### src/rtl/uart_tx.sv
// UART transmitter: start bit, 8 data bits LSB first, even parity, one stop bit.
// Each serial bit is held for BIT_COUNTS clock cycles; all outputs are registered.
module uart_tx #(
   parameter int unsigned BIT_COUNTS = 5
) (
   input  logic       clk,
   input  logic       rst,
   input  logic [7:0] data,
   input  logic       start,
   output logic       tx_line,
   output logic       busy,
   output logic       finish
);

   localparam int unsigned CNT_W = $clog2(BIT_COUNTS) + 1;
   localparam logic [CNT_W-1:0] CNT_LAST = CNT_W'(BIT_COUNTS - 1);

   typedef enum logic [2:0] {
      S_IDLE,
      S_START,
      S_DATA,
      S_PARITY,
      S_STOP
   } state_t;

   state_t           state_q, state_d;
   logic [CNT_W-1:0] cnt_q, cnt_d;
   logic [2:0]       bit_q, bit_d;
   logic [7:0]       shift_q, shift_d;
   logic             parity_q, parity_d;
   logic             tx_q, tx_d;
   logic             busy_q, busy_d;
   logic             finish_q, finish_d;
   logic             bit_end;

   assign bit_end = (cnt_q == CNT_LAST);

   // State register; reset forces the line idle-high immediately.
   always_ff @(posedge clk or posedge rst) begin
      if (rst) begin
         state_q  <= S_IDLE;
         cnt_q    <= '0;
         bit_q    <= '0;
         shift_q  <= '0;
         parity_q <= 1'b0;
         tx_q     <= 1'b1;
         busy_q   <= 1'b0;
         finish_q <= 1'b0;
      end else begin
         state_q  <= state_d;
         cnt_q    <= cnt_d;
         bit_q    <= bit_d;
         shift_q  <= shift_d;
         parity_q <= parity_d;
         tx_q     <= tx_d;
         busy_q   <= busy_d;
         finish_q <= finish_d;
      end
   end

   // Next-state, datapath and registered-output logic.
   always_comb begin
      state_d  = state_q;
      cnt_d    = cnt_q;
      bit_d    = bit_q;
      shift_d  = shift_q;
      parity_d = parity_q;
      tx_d     = 1'b1;
      busy_d   = 1'b0;
      finish_d = 1'b0;

      case (state_q)
         S_IDLE: begin
            if (start) begin
               state_d  = S_START;
               shift_d  = data;
               parity_d = ^data;
               bit_d    = '0;
            end
         end
         S_START: begin
            if (bit_end) state_d = S_DATA;
         end
         S_DATA: begin
            if (bit_end) begin
               shift_d = {1'b0, shift_q[7:1]};
               if (bit_q == 3'd7) begin
                  state_d = S_PARITY;
                  bit_d   = '0;
               end else begin
                  bit_d = bit_q + 3'd1;
               end
            end
         end
         S_PARITY: begin
            if (bit_end) state_d = S_STOP;
         end
         S_STOP: begin
            if (bit_end) begin
               state_d  = S_IDLE;
               finish_d = 1'b1;
            end
         end
         default: state_d = S_IDLE;
      endcase

      // Bit-time counter restarts on every bit boundary and state change.
      if ((state_d != state_q) || bit_end) begin
         cnt_d = '0;
      end else if (state_q != S_IDLE) begin
         cnt_d = cnt_q + CNT_W'(1);
      end

      // Outputs follow the state being entered so they line up with it.
      case (state_d)
         S_IDLE:   tx_d = 1'b1;
         S_START:  tx_d = 1'b0;
         S_DATA:   tx_d = shift_d[0];
         S_PARITY: tx_d = parity_d;
         S_STOP:   tx_d = 1'b1;
         default:  tx_d = 1'b1;
      endcase
      busy_d = (state_d != S_IDLE);
   end

   assign tx_line = tx_q;
   assign busy    = busy_q;
   assign finish  = finish_q;

endmodule

### config.mk
export PLATFORM = asap7
export DESIGN_NAME = uart_tx
export DESIGN_NICKNAME = d
export VERILOG_FILES = /design/src/rtl/uart_tx.sv
export SDC_FILE = /design/constraint.sdc
export NUM_CORES = 1
export LEC_CHECK = 0
export BUFFER_PORTS_ARGS = -buffer_cell BUFx2_ASAP7_75t_R
export CAP_MARGIN = 25
export CORE_ASPECT_RATIO = 0.9
export CORE_UTILIZATION = 50
export CORNER = TC
export DETAILED_ROUTE_END_ITERATION = 7
export GPL_TIMING_DRIVEN = 0
export PLACE_DENSITY = 0.76
export SLEW_MARGIN = 20
export SYNTH_ARGS = -nofsm -noshare
export SYNTH_HDL_FRONTEND = slang
export SYNTH_SLANG_ARGS = --single-unit
### constraint.sdc
# times in ps, capacitances in fF
create_clock -name clk -period 280 [get_ports clk]
set_input_delay 42 -clock clk [delete_from_list [all_inputs] [get_ports clk]]
set_output_delay 42 -clock clk [all_outputs]
set_load 0.5 [all_outputs]
# After elaboration in Yosys (flattened, before gate mapping)
# Cells that the tools add are included.
[totals]
regBits = 22
output_inout_bits = 3
inputBits = 11
wordCells = 52
[op_classes]
n_mux = 21
n_reduce_logical = 8
eq_ne = 12
addsub = 2
[op_table]
columns = ["operator", "n"]
rows = [
  ["$mux W3", 9],
  ["$mux W8", 2],
  ["$pmux W8 S2", 1],
  ["$pmux W3 S5", 1],
  ["$eq A3 B2 Y1 const B", 4],
  ["$mux W4", 2],
  ["$reduce_xor A8 Y1", 1],
  ["$eq A3 B1 Y1 const B", 2],
  ["$eq A3 B3 Y1 const B", 2],
  ["$pmux W3 S2", 1],
  ["$reduce_bool A3 Y1", 2],
  ["$add A4 B1 Y4 const B", 1],
  ["$eq A4 B3 Y1 const B", 1],
  ["$mux W1", 4],
  ["$ne A2 B2 Y1 const B", 2],
  ["$reduce_bool A2 Y1", 2],
  ["$add A3 B1 Y3 const B", 1],
  ["$logic_not A3 Y1", 1],
  ["$ne A3 B3 Y1", 1],
  ["$pmux W1 S3", 1],
  ["$reduce_and A3 Y1", 1],
  ["$logic_or A1 B1 Y1", 1],
]

# Longest topological paths before layout
# Gate-level depths: netlist of the first run.
[logic_depth]
word_depth = 7
depth_mapped = 7

# Least setup slack after synthesis of the first run
# No wires, ideal clock.
[synth_timing]
path_kind = "register -> register"
startpoint = "reg cnt_q[0]"
endpoint = "reg bit_q[2]"
path_slack_ps = 27.1
setup_ps = 28.5
stages_incl_launch_ff = 6
period_less_slack_ps = 252.9
arrival_ps = 224.4
required_ps = 251.5
path_cell_list = "DFFASRHQNx1 NAND2x1 OR5x1 AND2x4 OR3x1 AOI22x1"
[synth_via]
elab_chain_cells = 3
[synth_rtl]
columns = ["item", "line", "rtl"]
rows = [
  ["from (decl)", "27", "logic [CNT_W-1:0] cnt_q, cnt_d;"],
  ["from (signal assigned)", "51", "cnt_q <= cnt_d;"],
  ["$eq A4 B3 Y1", "36", "assign bit_end = (cnt_q == CNT_LAST);"],
  ["$ne A2 B2 Y1 (no source line)", "-", ""],
  ["$reduce_and A3 Y1 (no source line)", "-", ""],
  ["to (signal assigned)", "52", "bit_q <= bit_d;"],
  ["to (decl)", "28", "logic [2:0] bit_q, bit_d;"],
]
# Every way passes these cells.
# A chain may end at the register's enable or synchronous reset.

# Worst setup path in the final report of the first run
[layout_timing]
startpoint = "reg cnt_q[0]"
endpoint = "reg tx_q (netlist: tx_line)"
[layout_via]
elab_chain_cells = 5
elab_cells_between_ends = 12
[layout_rtl]
columns = ["item", "line", "rtl"]
rows = [
  ["$eq A4 B3 Y1 (*)", "36", ""],
  ["$mux W3 (on tied branches)", "-", ""],
  ["$pmux W3 S5", "72", "case (state_q)"],
  ["$eq A3 B2 Y1 / $eq A3 B1 Y1 (equally long branches)", "115", "case (state_d)"],
  ["$pmux W1 S3 (*)", "115", ""],
  ["named net tx_d", "31", "logic tx_q, tx_d;"],
  ["to (signal assigned)", "55", "tx_q <= tx_d;"],
  ["to (decl)", "31", ""],
]
# The timed path passes the listed nets; every way through them passes the cells marked *. The select of a mux whose other input is x is not followed.

==> results by stage, run 1 <==
STA:
- The max-slew violation count came to 0.
- The slew at the pin closest to its max-slew limit is 179 ps.
- The max-slew headroom at the worst pin is 44.1%.
- Setup repair after global routing left no endpoint under its margin.
- Once routing completed, OpenROAD measured the worst setup slack at 11.6 ps.
- Based on the critical path, the design can be clocked at up to 3730 MHz.
- The number of setup violations in the final report is 0.
- The count of final hold-check violations is 0.
- Across the routed clock network, the largest skew measured is 4.25 ps.
- The final sum of negative setup slack is 0 ps.
- The time the final worst path needs with I/O delays and setup is 268 ps.
- The worst path uses 95.9% of the clock period.

Worst setup path:
- The worst endpoint required time is 309 ps.
- For the worst setup path, the data arrival time is 297 ps.
- For the worst flop-to-flop path, the logic depth is 5.
- The worst setup path is captured at a register.
- The worst setup path is of the reg -> reg kind.
- Of all nets on the critical path, the largest fanout is 9.
- The worst setup path is launched from a register.

Layout:
- The diode insertion count for antenna repair is 0.
- Leaving out fill and tap cells, the most frequent cells in the layout are 22 x DFFASRHQNx1_ASAP7_75t_R, 22 x TIEHIx1_ASAP7_75t_R, 17 x BUFx2_ASAP7_75t_R, 16 x INVx1_ASAP7_75t_R, 11 x AND2x2_ASAP7_75t_R.
- The area growth from synthesis to layout is 19.6%.
- The share of post-route cells with drive strength above 1 is 38.5%.
- Cells fill 61.3% of the core in the end.
- The final net count is 168.

Floorplan:
- Measured along the x axis, the die boundary spans 8.41 µm.
- The die extent in y is 7.77 µm.
- The placeable core region is 36.1 µm².
- The number of rows created at floorplan is 21.
- For this design the top-level I/O count stands at 14.
- The effective utilization at floorplan is 51.2%.
- The full die area is 65.4 µm².

Clock network:
- The setup fix buffers added after clock tree synthesis is 0.
- CTS built an H-tree with a depth of 1.
- The number of gates given a new drive strength after cts is 0.
- The later pin in the worst-skew pair is clocked with a latency of 47 ps.
- Counting the buffers created by CTS gives 3.
- TritonCTS built the clock tree.
- Counting every sink on the clock net gives 22.
- The clock tree root driver cell is BUFx2_ASAP7_75t_R.
- The number of hold buffers added after CTS is 0.
- After clock tree synthesis, the clock-pin slew on the worst setup and hold paths is 36 ps.
- Counting along the longest clock path gives a buffer depth of 2.

GRT:
- For this run the aggregate overflow at the end of global routing stands at 0.
- The combined global-route utilization of all metal layers is 6.26%.
- The first global-routing pass estimated 508 µm of wire.
- The number of global-route vias before repair was 1180.
- The maximum number of pins on one net before global-route repair is 23.

Yosys:
- The commonest register cell after synthesis is DFFASRHQNx1_ASAP7_75t_R.
- The cell count after synthesis is 117.
- The area of the mapped netlist is 18.5 µm².
- The count of yosys warnings during synthesis is 1.
- After synthesis, the cell types taking the most area are DFFASRHQNx1_ASAP7_75t_R 45%, XNOR2x2_ASAP7_75t_R 7.8%, AO221x1_ASAP7_75t_R 5.5%, AND2x2_ASAP7_75t_R 5.2%, INVx1_ASAP7_75t_R 3.8%.
- The library cell with the largest summed area after synthesis is DFFASRHQNx1_ASAP7_75t_R.
- After synthesis, the netlist uses 33 different library cells.
- Of all flip-flops after synthesis, the portion carrying an async set or reset was 100%.
- The sequential element share of the synthesized area is 45.1%.
- The share of Yosys cell area claimed by the top area cell type is 45.1%.
- The total of flip-flops plus latches after synthesis is 22.
- A synthesized cell averages 0.158 µm².

Placed design:
- The number of I/O port buffers is 13.
- The placed wire-length estimate after detailed placement is 228 µm.
- OpenSTA, run right after detailed placement, puts the worst setup slack at 14.1 ps.
- The routability congestion estimate from global placement is 0.497.

Worst hold path:
- The class of the tightest hold or removal check is in -> reg.
- The hold-critical path depth is 3.

Route:
- The routed wirelength normalized by instance count is 1.49 µm.
- In this run the remaining antenna-violating nets after routing total 0.
- The routed via count divided by cell count is 6.07.
- Detailed routing inserted a total of 1201 vias.
- The remaining routing DRC violations is 0.
- The first detailed-routing pass took 3 iterations.
- The overall routed net length is 296 µm.
- After the first detailed-routing iteration, the DRC count stood at 29.

Run status:
- The run finished with clean final reports.

Flow run:
- The tool flagged a number of max-cap violations equal to 0.

Power and ir drop:
- IR analysis of the VDD net gives a maximum drop of 5.87 mV.
- The leakage component of the power is 15.0 nW.
- For this design the ratio of total power to cell area is 20900 nW/µm².
[flip-flops by register name (all words and copies together) (netlist names)]
name / cells
cnt_q: 4
tx_line: 1
busy: 1
parity_q: 1
state_q: 3
finish: 1
shift_q: 8
bit_q: 3
[where the power goes]
part	switching, W	leakage, nW	internal, W
clock network	0.0000268	0.443	0.0000230
logic	0.000112	10.9	0.000131
registers	0.0000279	3.62	0.000141
[layout make-up]
type,instances,area [µm²]
clock buffers,4,0.394
inverters,17,0.758
well taps,42,1.22
tie cells,22,0.962
repair buffers,14,1.09
plain buffers,5,0.773
fillers,176,14.0
flip-flops and latches,22,8.34
multi-input cells,72,8.59
[worst paths after layout]
check	startpoint	end	slack [ps]
min	data[0]	shift_q[0]	15
max	cnt_q[0]	tx_line	12
min in group asynchronous	rst	state_q[2]	33
min reg2reg	bit_q[2]	bit_q[2]	55
max reg2reg	cnt_q[0]	tx_line	12
max in group asynchronous	rst	tx_line	173
[critical path, cell delays in order, from the launching register on]
cell and delay (ps):
DFFASRHQNx1_ASAP7_75t_R 82, AND2x2_ASAP7_75t_R 32, AND5x2_ASAP7_75t_R 56, AOI22x1_ASAP7_75t_R 21, OA211x2_ASAP7_75t_R 44, OAI22x1_ASAP7_75t_R 13
[cell usage after synthesis (3+ instances only)]
cell and count:
AO221x1_ASAP7_75t_R 7, AND2x2_ASAP7_75t_R 11, AND4x1_ASAP7_75t_R 4, BUFx6f_ASAP7_75t_R 3
NAND2x1_ASAP7_75t_R 4, DFFASRHQNx1_ASAP7_75t_R 22, OR3x2_ASAP7_75t_R 3, XNOR2x2_ASAP7_75t_R 9
INVx1_ASAP7_75t_R 16, AND2x4_ASAP7_75t_R 3, OAI21x1_ASAP7_75t_R 4, AO21x1_ASAP7_75t_R 3
[kinds of logic (layout without fill, tap and decap cells)]
kind of cell	after synthesis	count (layout)	share of synthesized area [%]
flip-flops	22	22	45.1
XOR/XNOR	10	10	8.67
other	1	22	0.236
AND/OR/NAND/NOR	39	39	22.2
buffers and inverters	22	40	8.27
AO/OA/AOI/OAI	23	23	15.5
[stage by stage]
stage	total power [W]	hold slack (ps)	area (µm²)	instances
global placement	0.000403	55.9	21.6	193
global route	0.000478	12.9	22.1	198
CTS	0.000458	13.8	22.0	197
finish	0.000462	15.1	22.1	198
floorplan	0.000379	49.4	19.4	138
detailed placement	0.000408	56.7	21.6	193
[layer usage]
metal	global-route usage, %	wire [µm]
M4	1.69	24
M2	13.2	108
M3	13.3	153
M5	2.25	10
M6	0	0
M7	0	0
Power figures use the tool's default switching activity.
==> inputs of run 2 (changes only) <==
--- a/config.mk
+++ b/config.mk
@@ -5,6 +5,7 @@
 export SDC_FILE = /design/constraint.sdc
 export NUM_CORES = 1
 export LEC_CHECK = 0
+export ABC_AREA = 0
 export BUFFER_PORTS_ARGS = -buffer_cell BUFx2_ASAP7_75t_R
 export CAP_MARGIN = 25
 export CORE_ASPECT_RATIO = 0.9
==> constraint.sdc (replaced) <==
# times in ps, capacitances in fF
create_clock -name clk -period 270 [get_ports clk]
set_input_delay 40.5 -clock clk [delete_from_list [all_inputs] [get_ports clk]]
set_output_delay 40.5 -clock clk [all_outputs]
set_load 0.5 [all_outputs]
==> run 2 against run 1 <==
Worst hold slack worse by 2.0 ps. Final area is 2.0% higher. Via count increased by 3.0%. Total power grew 6.7%. Highest routed layer unchanged.
==> results by stage, run 2 (synthesis results as in run 1) <==
Run status:
- The flow ran to the end, and the final reports show no timing, DRC or antenna violations.

Power and ir drop:
- The leakage component of the power is 15.6 nW (+4.3%).
- The part of the total power dissipated in the clock network is 10.6% (-0.2 points).
- The total power per unit cell area is 21900 nW/µm² (+4.7%).
- The internal power summed over all cells was 0.000316 W (+7.1%).
- The largest voltage drop on the vdd net is 6.36 mV (+8.4%).
- The total power after layout is 0.000493 W (+6.7%).
- The proportion of power drawn by flip-flops and latches is 35.0% (-1.5 points).
- The fraction of power spent switching nets is 36.0% (-0.20 points).
- The power share of the combinational group is 54.4% (+1.7 points).
- The net load switching power is 0.000177 W (+6.1%).

Worst setup path:
- STA classifies the critical path endpoint as a register.
- The data arrival time of the worst path came to 293 ps (-4 ps).
- STA classifies the critical path startpoint as a register.
- The worst endpoint required time is 303 ps (-6 ps).
- The highest net fanout along the worst path is 9 (unchanged).
- The classification of the worst setup path is reg -> reg.

STA:
- The ratio of final minimum period to clock period is 96.6% (+0.68 points).
- The highest attainable clock frequency is 3840 MHz (+3.0%).
- The worst clock skew on the final layout was 4.69 ps (+0.438 ps).
- The count of final hold-check violations is 0 (unchanged).
- Setup repair after global routing left no endpoint under its margin.
- The max-slew headroom at the worst pin is 43.3% (-0.85 points).
- The time the final worst path needs with I/O delays and setup is 261 ps (-7.75 ps).
- The final sum of negative setup slack is 0 ps (unchanged).
- The max-slew violation count came to 0 (unchanged).
- The slew at the pin closest to its max-slew limit was 182 ps (+2.73 ps).
- The number of setup violations in the final report came to 0 (unchanged).

Floorplan:
- The effective utilization at floorplan is 51.2% (unchanged).
- The number of rows created at floorplan is 21 (unchanged).
- The top-level I/O count was 14 (unchanged).
- The placeable core region is 36.1 µm² (unchanged).
- The full die area is 65.4 µm² (unchanged).
- The die extent in y is 7.77 µm (unchanged).
- The width of the chip is 8.41 µm (unchanged).

Route:
- The number of DRC markers in iteration 0 is 44 (+52%).
- The routed via count divided by cell count was 6.09 (+0.46%).
- The number of search-and-repair iterations in the first detailed-routing pass is 2 (-1).
- The remaining routing DRC violations came to 0 (unchanged).
- The count of vias placed by the detailed router is 1237 (+3.0%).
- The overall routed net length is 307 µm (+3.7%).
- The routed wirelength normalized by instance count is 1.51 µm (+1.2%).
- The count of nets left with antenna violations after detail routing is 0 (unchanged).

Placed design:
- The number of I/O port buffers is 13 (unchanged).
- The placed wire-length estimate after detailed placement is 228 µm (unchanged).
- The routability congestion estimate from global placement is 0.497 (unchanged).

Flow run:
- The number of maximum-capacitance constraint violations was 0 (unchanged).

Clock network:
- The clock network latency to the later pin of the worst-skew pair is 48 ps (about the same).
- The maximum buffer depth of the clock tree is 2 (unchanged).
- The H-tree depth was 1 (unchanged).
- The number of hold buffers added after CTS is 0 (unchanged).
- The clock tree root driver cell is BUFx2_ASAP7_75t_R.
- The clock edge transition at the registers on the reported setup and hold paths was 37 ps (about the same).
- The total CTS buffers is 3 (unchanged).
- The clock tree from TritonCTS is built.
- The number of clock sinks is 22 (unchanged).

Layout:
- The share of post-route cells with drive strength above 1 is 40.4% (+1.9 points).
- The area growth from synthesis to layout is 22.0%.
- The final core area utilization is 62.5% (+1.2 points).
- The diode insertion count for antenna repair was 0 (unchanged).
- The final net count is 173 (+3.0%).
- The area of combinational cells with multiple inputs was 8.59 µm² (unchanged).
- The largest registers in the layout are shift_q (8), cnt_q (4).
- The number of filler cells placed in the layout is 175 (-0.57%).
- Leaving out fill and tap cells, the most frequent cells in the layout are 22 x DFFASRHQNx1_ASAP7_75t_R, 22 x TIEHIx1_ASAP7_75t_R, 17 x BUFx2_ASAP7_75t_R, 16 x INVx1_ASAP7_75t_R, 11 x AND2x2_ASAP7_75t_R.
- The sequential cell area in the final layout came to 8.34 µm² (unchanged).
- The register with the highest flop count is shift_q.
- The number of flip-flops under the largest register name is 8 (unchanged).

GRT:
- The combined global-route utilization of all metal layers is 6.26% (unchanged).
- The number of global-route vias before repair came to 1180 (unchanged).
- The wire length of the first global-routing pass is 508 µm (unchanged).
- The maximum number of pins on one net before global-route repair was 23 (unchanged).
- The total congestion overflow came to 0 (unchanged).

Worst hold path:
- The worst hold path belongs to the class in -> reg.
[run 2: cell count changes in the layout (fill, tap and decap cells not counted), sizes merged]
cell	before	now
BUF	23	28
[run 2: path summary, 6_finish.rpt]
kind / start / end / slack, ps / cells past startpoint
setup reg to reg: cnt_q[0] / bit_q[2] / 9 / 5
min in group asynchronous: rst / state_q[2] / 31 / 2
hold / removal: data[0] / shift_q[0] / 13 / 3
hold reg to reg: bit_q[2] / bit_q[2] / 55 / 1
setup / recovery: cnt_q[0] / bit_q[2] / 9 / 5
max in group asynchronous: rst / tx_line / 164 / 2
[run 2: per-stage QoR]
| stage | hold slack (ps) | setup slack (ps) | cells | area [µm²] |
|---|---|---|---|---|
| after floorplan | 47.9 | 17.1 | 138 | 19.4 |
| final | 13.1 | 9.31 | 203 | 22.6 |
| after global routing | 11.4 | 2.88 | 203 | 22.6 |
| after CTS | 12.3 | 1.53 | 197 | 22.0 |
| after detailed placement | 56.7 | 4.11 | 193 | 21.6 |
| after global placement | 55.9 | 5.11 | 193 | 21.6 |
[run 2: critical path, stage by stage, from the launching register on]
cell and delay, ps:
DFFASRHQNx1_ASAP7_75t_R 80, NAND2x1_ASAP7_75t_R 19, OR5x1_ASAP7_75t_R 60, AND2x4_ASAP7_75t_R 32, OR3x1_ASAP7_75t_R 36, AOI22x1_ASAP7_75t_R 17
[run 2: routing by layer]
layer  vias up  part of all wire (%)  track usage (%)  wire (µm)
M6           0                     0                0          0
M4          13                   6.8             1.69         21
M5           0                   3.3             2.25         10
M1         467                     -                -          -
M2         685                    38             13.2        116
M7           -                     0                0          0
M3          72                    52             13.3        159
[run 2: power by group through the flow]
| stage | sequential (W) | clock (W) | combinational (W) |
|---|---|---|---|
| 6_report | 0.000173 | 0.0000523 | 0.000268 |
| 5_1_grt | 0.000175 | 0.0000555 | 0.000279 |
| 4_1_cts | 0.000178 | 0.0000531 | 0.000243 |
| 3_5_place_dp | 0.000182 | 0 | 0.000242 |
| 3_3_place_gp | 0.000180 | 0 | 0.000238 |
| 2_1_floorplan | 0.000177 | 0 | 0.000216 |
[run 2: cell type report]
type / count / area share (%)
multi-input cells: 72 / 38.0
inverters: 17 / 3.36
tie cells: 22 / 4.26
clock buffers: 4 / 1.74
plain buffers: 5 / 3.42
well taps: 42 / 5.43
repair buffers: 19 / 6.78
flip-flops and latches: 22 / 37.0
[run 2: what timing repair did]
item	CTS	global route
resized for setup	0	0
setup endpoints to repair	0	4
setup buffers	0	6
endpoints found under the hold margin	0	0
==> inputs of run 3 (changes only) <==
--- a/config.mk
+++ b/config.mk
@@ -6,6 +6,7 @@
 export NUM_CORES = 1
 export LEC_CHECK = 0
 export ABC_AREA = 0
+export ABC_CLOCK_PERIOD_IN_PS = 270
 export BUFFER_PORTS_ARGS = -buffer_cell BUFx2_ASAP7_75t_R
 export CAP_MARGIN = 25
 export CORE_ASPECT_RATIO = 0.9
@@ -13,6 +14,7 @@
 export CORNER = TC
 export DETAILED_ROUTE_END_ITERATION = 7
 export GPL_TIMING_DRIVEN = 0
+export MAX_ROUTING_LAYER = M5
 export PLACE_DENSITY = 0.76
 export SLEW_MARGIN = 20
 export SYNTH_ARGS = -nofsm -noshare
==> run 3 against run 2 <==
Flip-flop and latch count unchanged. First-iteration DRC count up 4.5%. Clock power about the same. Largest power group unchanged.
==> results by stage, run 3 (synthesis results as in run 1) <==
Layout:
- The area of combinational cells with multiple inputs is 8.59 µm² (unchanged).
- The share of post-route cells with drive strength above 1 is 40.4% (unchanged).
- The area growth from synthesis to layout was 22.0% (unchanged).
- The largest registers in the layout are shift_q (8), cnt_q (4).
- The library cells used most frequently in the layout, excluding fill and tap cells, are 22 x DFFASRHQNx1_ASAP7_75t_R, 22 x TIEHIx1_ASAP7_75t_R, 17 x BUFx2_ASAP7_75t_R, 16 x INVx1_ASAP7_75t_R, 11 x AND2x2_ASAP7_75t_R.
- The number of filler cells placed in the layout came to 175 (unchanged).
- The diode insertion count for antenna repair is 0 (unchanged).
- The final net count is 173 (unchanged).
- The register with the most flip-flops in the final layout is shift_q.
- The number of flip-flops under the largest register name is 8 (unchanged).
- The sequential cell area in the final layout is 8.34 µm² (unchanged).

Floorplan:
- The top-level I/O count is 14 (unchanged).
- The full die area is 65.4 µm² (unchanged).
- The die extent in y is 7.77 µm (unchanged).
- The effective utilization at floorplan was 51.2% (unchanged).
- The width of the chip is 8.41 µm (unchanged).
- The placeable core region is 36.1 µm² (unchanged).
- The number of rows created at floorplan was 21 (unchanged).

Flow run:
- The number of maximum-capacitance constraint violations is 0 (unchanged).

Clock network:
- The total CTS buffers came to 3 (unchanged).
- TritonCTS built the clock tree.
- The clock edge transition at the registers on the reported setup and hold paths is 37 ps (about the same).
- The clock network latency to the later pin of the worst-skew pair is 48 ps (about the same).
- The number of hold buffers added after CTS is 0 (unchanged).
- The number of clock sinks was 22 (unchanged).
- The H-tree depth came to 1 (unchanged).
- The number of gates given a new drive strength after cts is 0 (unchanged).
- The setup fix buffers added after clock tree synthesis was 0 (unchanged).
- The maximum buffer depth of the clock tree is 2 (unchanged).
- The root buffer cell chosen for the clock tree is BUFx2_ASAP7_75t_R.

Placed design:
- The number of I/O port buffers was 13 (unchanged).
- The routability congestion estimate from global placement is 0.497 (-0.16%).
- The placed wire-length estimate after detailed placement is 228 µm (unchanged).

STA:
- The max-slew violation count is 0 (unchanged).
- The final sum of negative setup slack was 0 ps (unchanged).
- The highest attainable clock frequency is 3830 MHz (-0.18%).
- The max-slew headroom at the worst pin is 44.0% (+0.76 points).
- The worst clock skew on the final layout was 4.75 ps (+0.0577 ps).
- The count of final hold-check violations is 0 (unchanged).
- The time the final worst path needs with I/O delays and setup was 261 ps (+0.461 ps).
- The slew at the pin closest to its max-slew limit is 179 ps (-2.44 ps).
- The ratio of final minimum period to clock period is 96.7% (+0.17 points).
- Setup repair after global routing left no endpoint under its margin.
- The number of setup violations in the final report is 0 (unchanged).

Worst setup path:
- The register-to-register setup slack is 9 ps (about the same).
- Walking the worst path, the cells encountered are NAND2x1 > OR5x1 > AND2x4 > OR3x1 > AOI22x1.
- The kind of launch point of the worst setup path is a register.
- The data arrival time of the worst path is 294 ps (about the same).
- The highest net fanout along the worst path came to 9 (unchanged).
- The classification of the worst setup path is reg -> reg.
- The type of element capturing the critical path is a register.
- For this design, the slowest cell found on the critical path is DFFASRHQNx1_ASAP7_75t_R.
- The critical path's largest stage delay is 80 ps (about the same).
- The worst endpoint required time is 303 ps (about the same).

Power and ir drop:
- The power share of the combinational group is 54.3% (about the same).
- The net load switching power is 0.000177 W (-0.34%).
- The internal power summed over all cells is 0.000316 W (about the same).
- The fraction of power spent switching nets is 35.9% (-0.078 points).
- The total power per unit cell area came to 21800 nW/µm² (-0.13%).
- The proportion of power drawn by flip-flops and latches is 35.0% (about the same).
- The total power after layout is 0.000493 W (-0.13%).
- The leakage component of the power is 15.6 nW (unchanged).
- The largest voltage drop on the vdd net is 6.36 mV (about the same).
- The part of the total power dissipated in the clock network is 10.6% (about the same).

Route:
- The number of search-and-repair iterations in the first detailed-routing pass is 3 (+1).
- The routed wirelength normalized by instance count is 1.49 µm (-1.6%).
- The count of nets left with antenna violations after detail routing came to 0 (unchanged).
- The overall routed net length is 302 µm (-1.6%).
- The count of vias placed by the detailed router is 1222 (-1.2%).
- The remaining routing DRC violations is 0 (unchanged).
- The number of DRC markers in iteration 0 came to 46 (+4.5%).
- The routed via count divided by cell count was 6.02 (-1.2%).

GRT:
- The number of global-route vias before repair is 1167 (-1.1%).
- The M2 demand-to-capacity share in global routing is 13.3% (+0.12 points).
- The maximum number of pins on one net before global-route repair came to 23 (unchanged).
- The total congestion overflow was 0 (unchanged).
- The M3 track demand over resource is 13.4% (+0.10 points).
- The wire length of the first global-routing pass came to 512 µm (+0.79%).
- The global routing's busiest layer is M3.
- The global-route track usage on M4 is 1.69% (unchanged).
- The combined global-route utilization of all metal layers is 8.19% (+1.9 points).

Worst hold path:
- The path class of the tightest hold or removal check is in -> reg.

Run status:
- The run finished with clean final reports.
run 3: cell counts in the layout (fill, tap and decap cells not counted):
Identical to the previous run, type by type.
run 3: power by group through the flow:
stage | clock network [W] | registers (W) | logic [W]
detailed placement | 0 | 0.000182 | 0.000242
global placement | 0 | 0.000180 | 0.000238
finish | 0.0000524 | 0.000173 | 0.000268
global route | 0.0000555 | 0.000175 | 0.000279
CTS | 0.0000531 | 0.000178 | 0.000243
floorplan | 0 | 0.000177 | 0.000216
run 3: layout make-up:
type                       instances  share of cell area, %
tie                               22                   4.26
clock buffer                       4                   1.74
buffer                             5                   3.42
sequential                        22                   37.0
multi-input combinational         72                   38.0
inverter                          17                   3.36
timing repair buffer              19                   6.78
tap                               42                   5.43
run 3: per-layer routing:
metal,vias to the layer above,wire (µm),share of wire [%]
M6,0,0,0
M2,683,113,37
M7,-,0,0
M1,467,-,-
M5,0,8,2.6
M3,59,160,53
M4,13,20,6.6
run 3: worst max-delay path, delay by kind of cell, from the launching register on:
kind,cells,cell delay [ps]
and+or+nand+nor,4,147
AOI/OAI and AO/OA,1,17
DFF,1,80
run 3: through the flow:
step	setup WS (ps)	cell area (µm²)	utilization [%]	hold WS, ps	instances
floorplan	17.1	19.4	-	47.9	138
global placement	5.07	21.6	59.8	55.9	193
detailed placement	4.07	21.6	59.8	56.7	193
CTS	1.48	22.0	60.9	12.3	197
global route	2.88	22.6	62.5	11.4	203
finish	8.85	22.6	62.5	13.0	203
run 3: worst paths after layout:
check                           depth (start not counted)  startpoint          to
worst max-delay path                                    5    cnt_q[0]    bit_q[2]
worst min-delay path                                    3     data[0]  shift_q[0]
worst max register to register                          5    cnt_q[0]    bit_q[2]
worst min register to register                          1    bit_q[2]    bit_q[2]
max in group asynchronous                               2         rst     tx_line
min in group asynchronous                               2         rst  state_q[2]
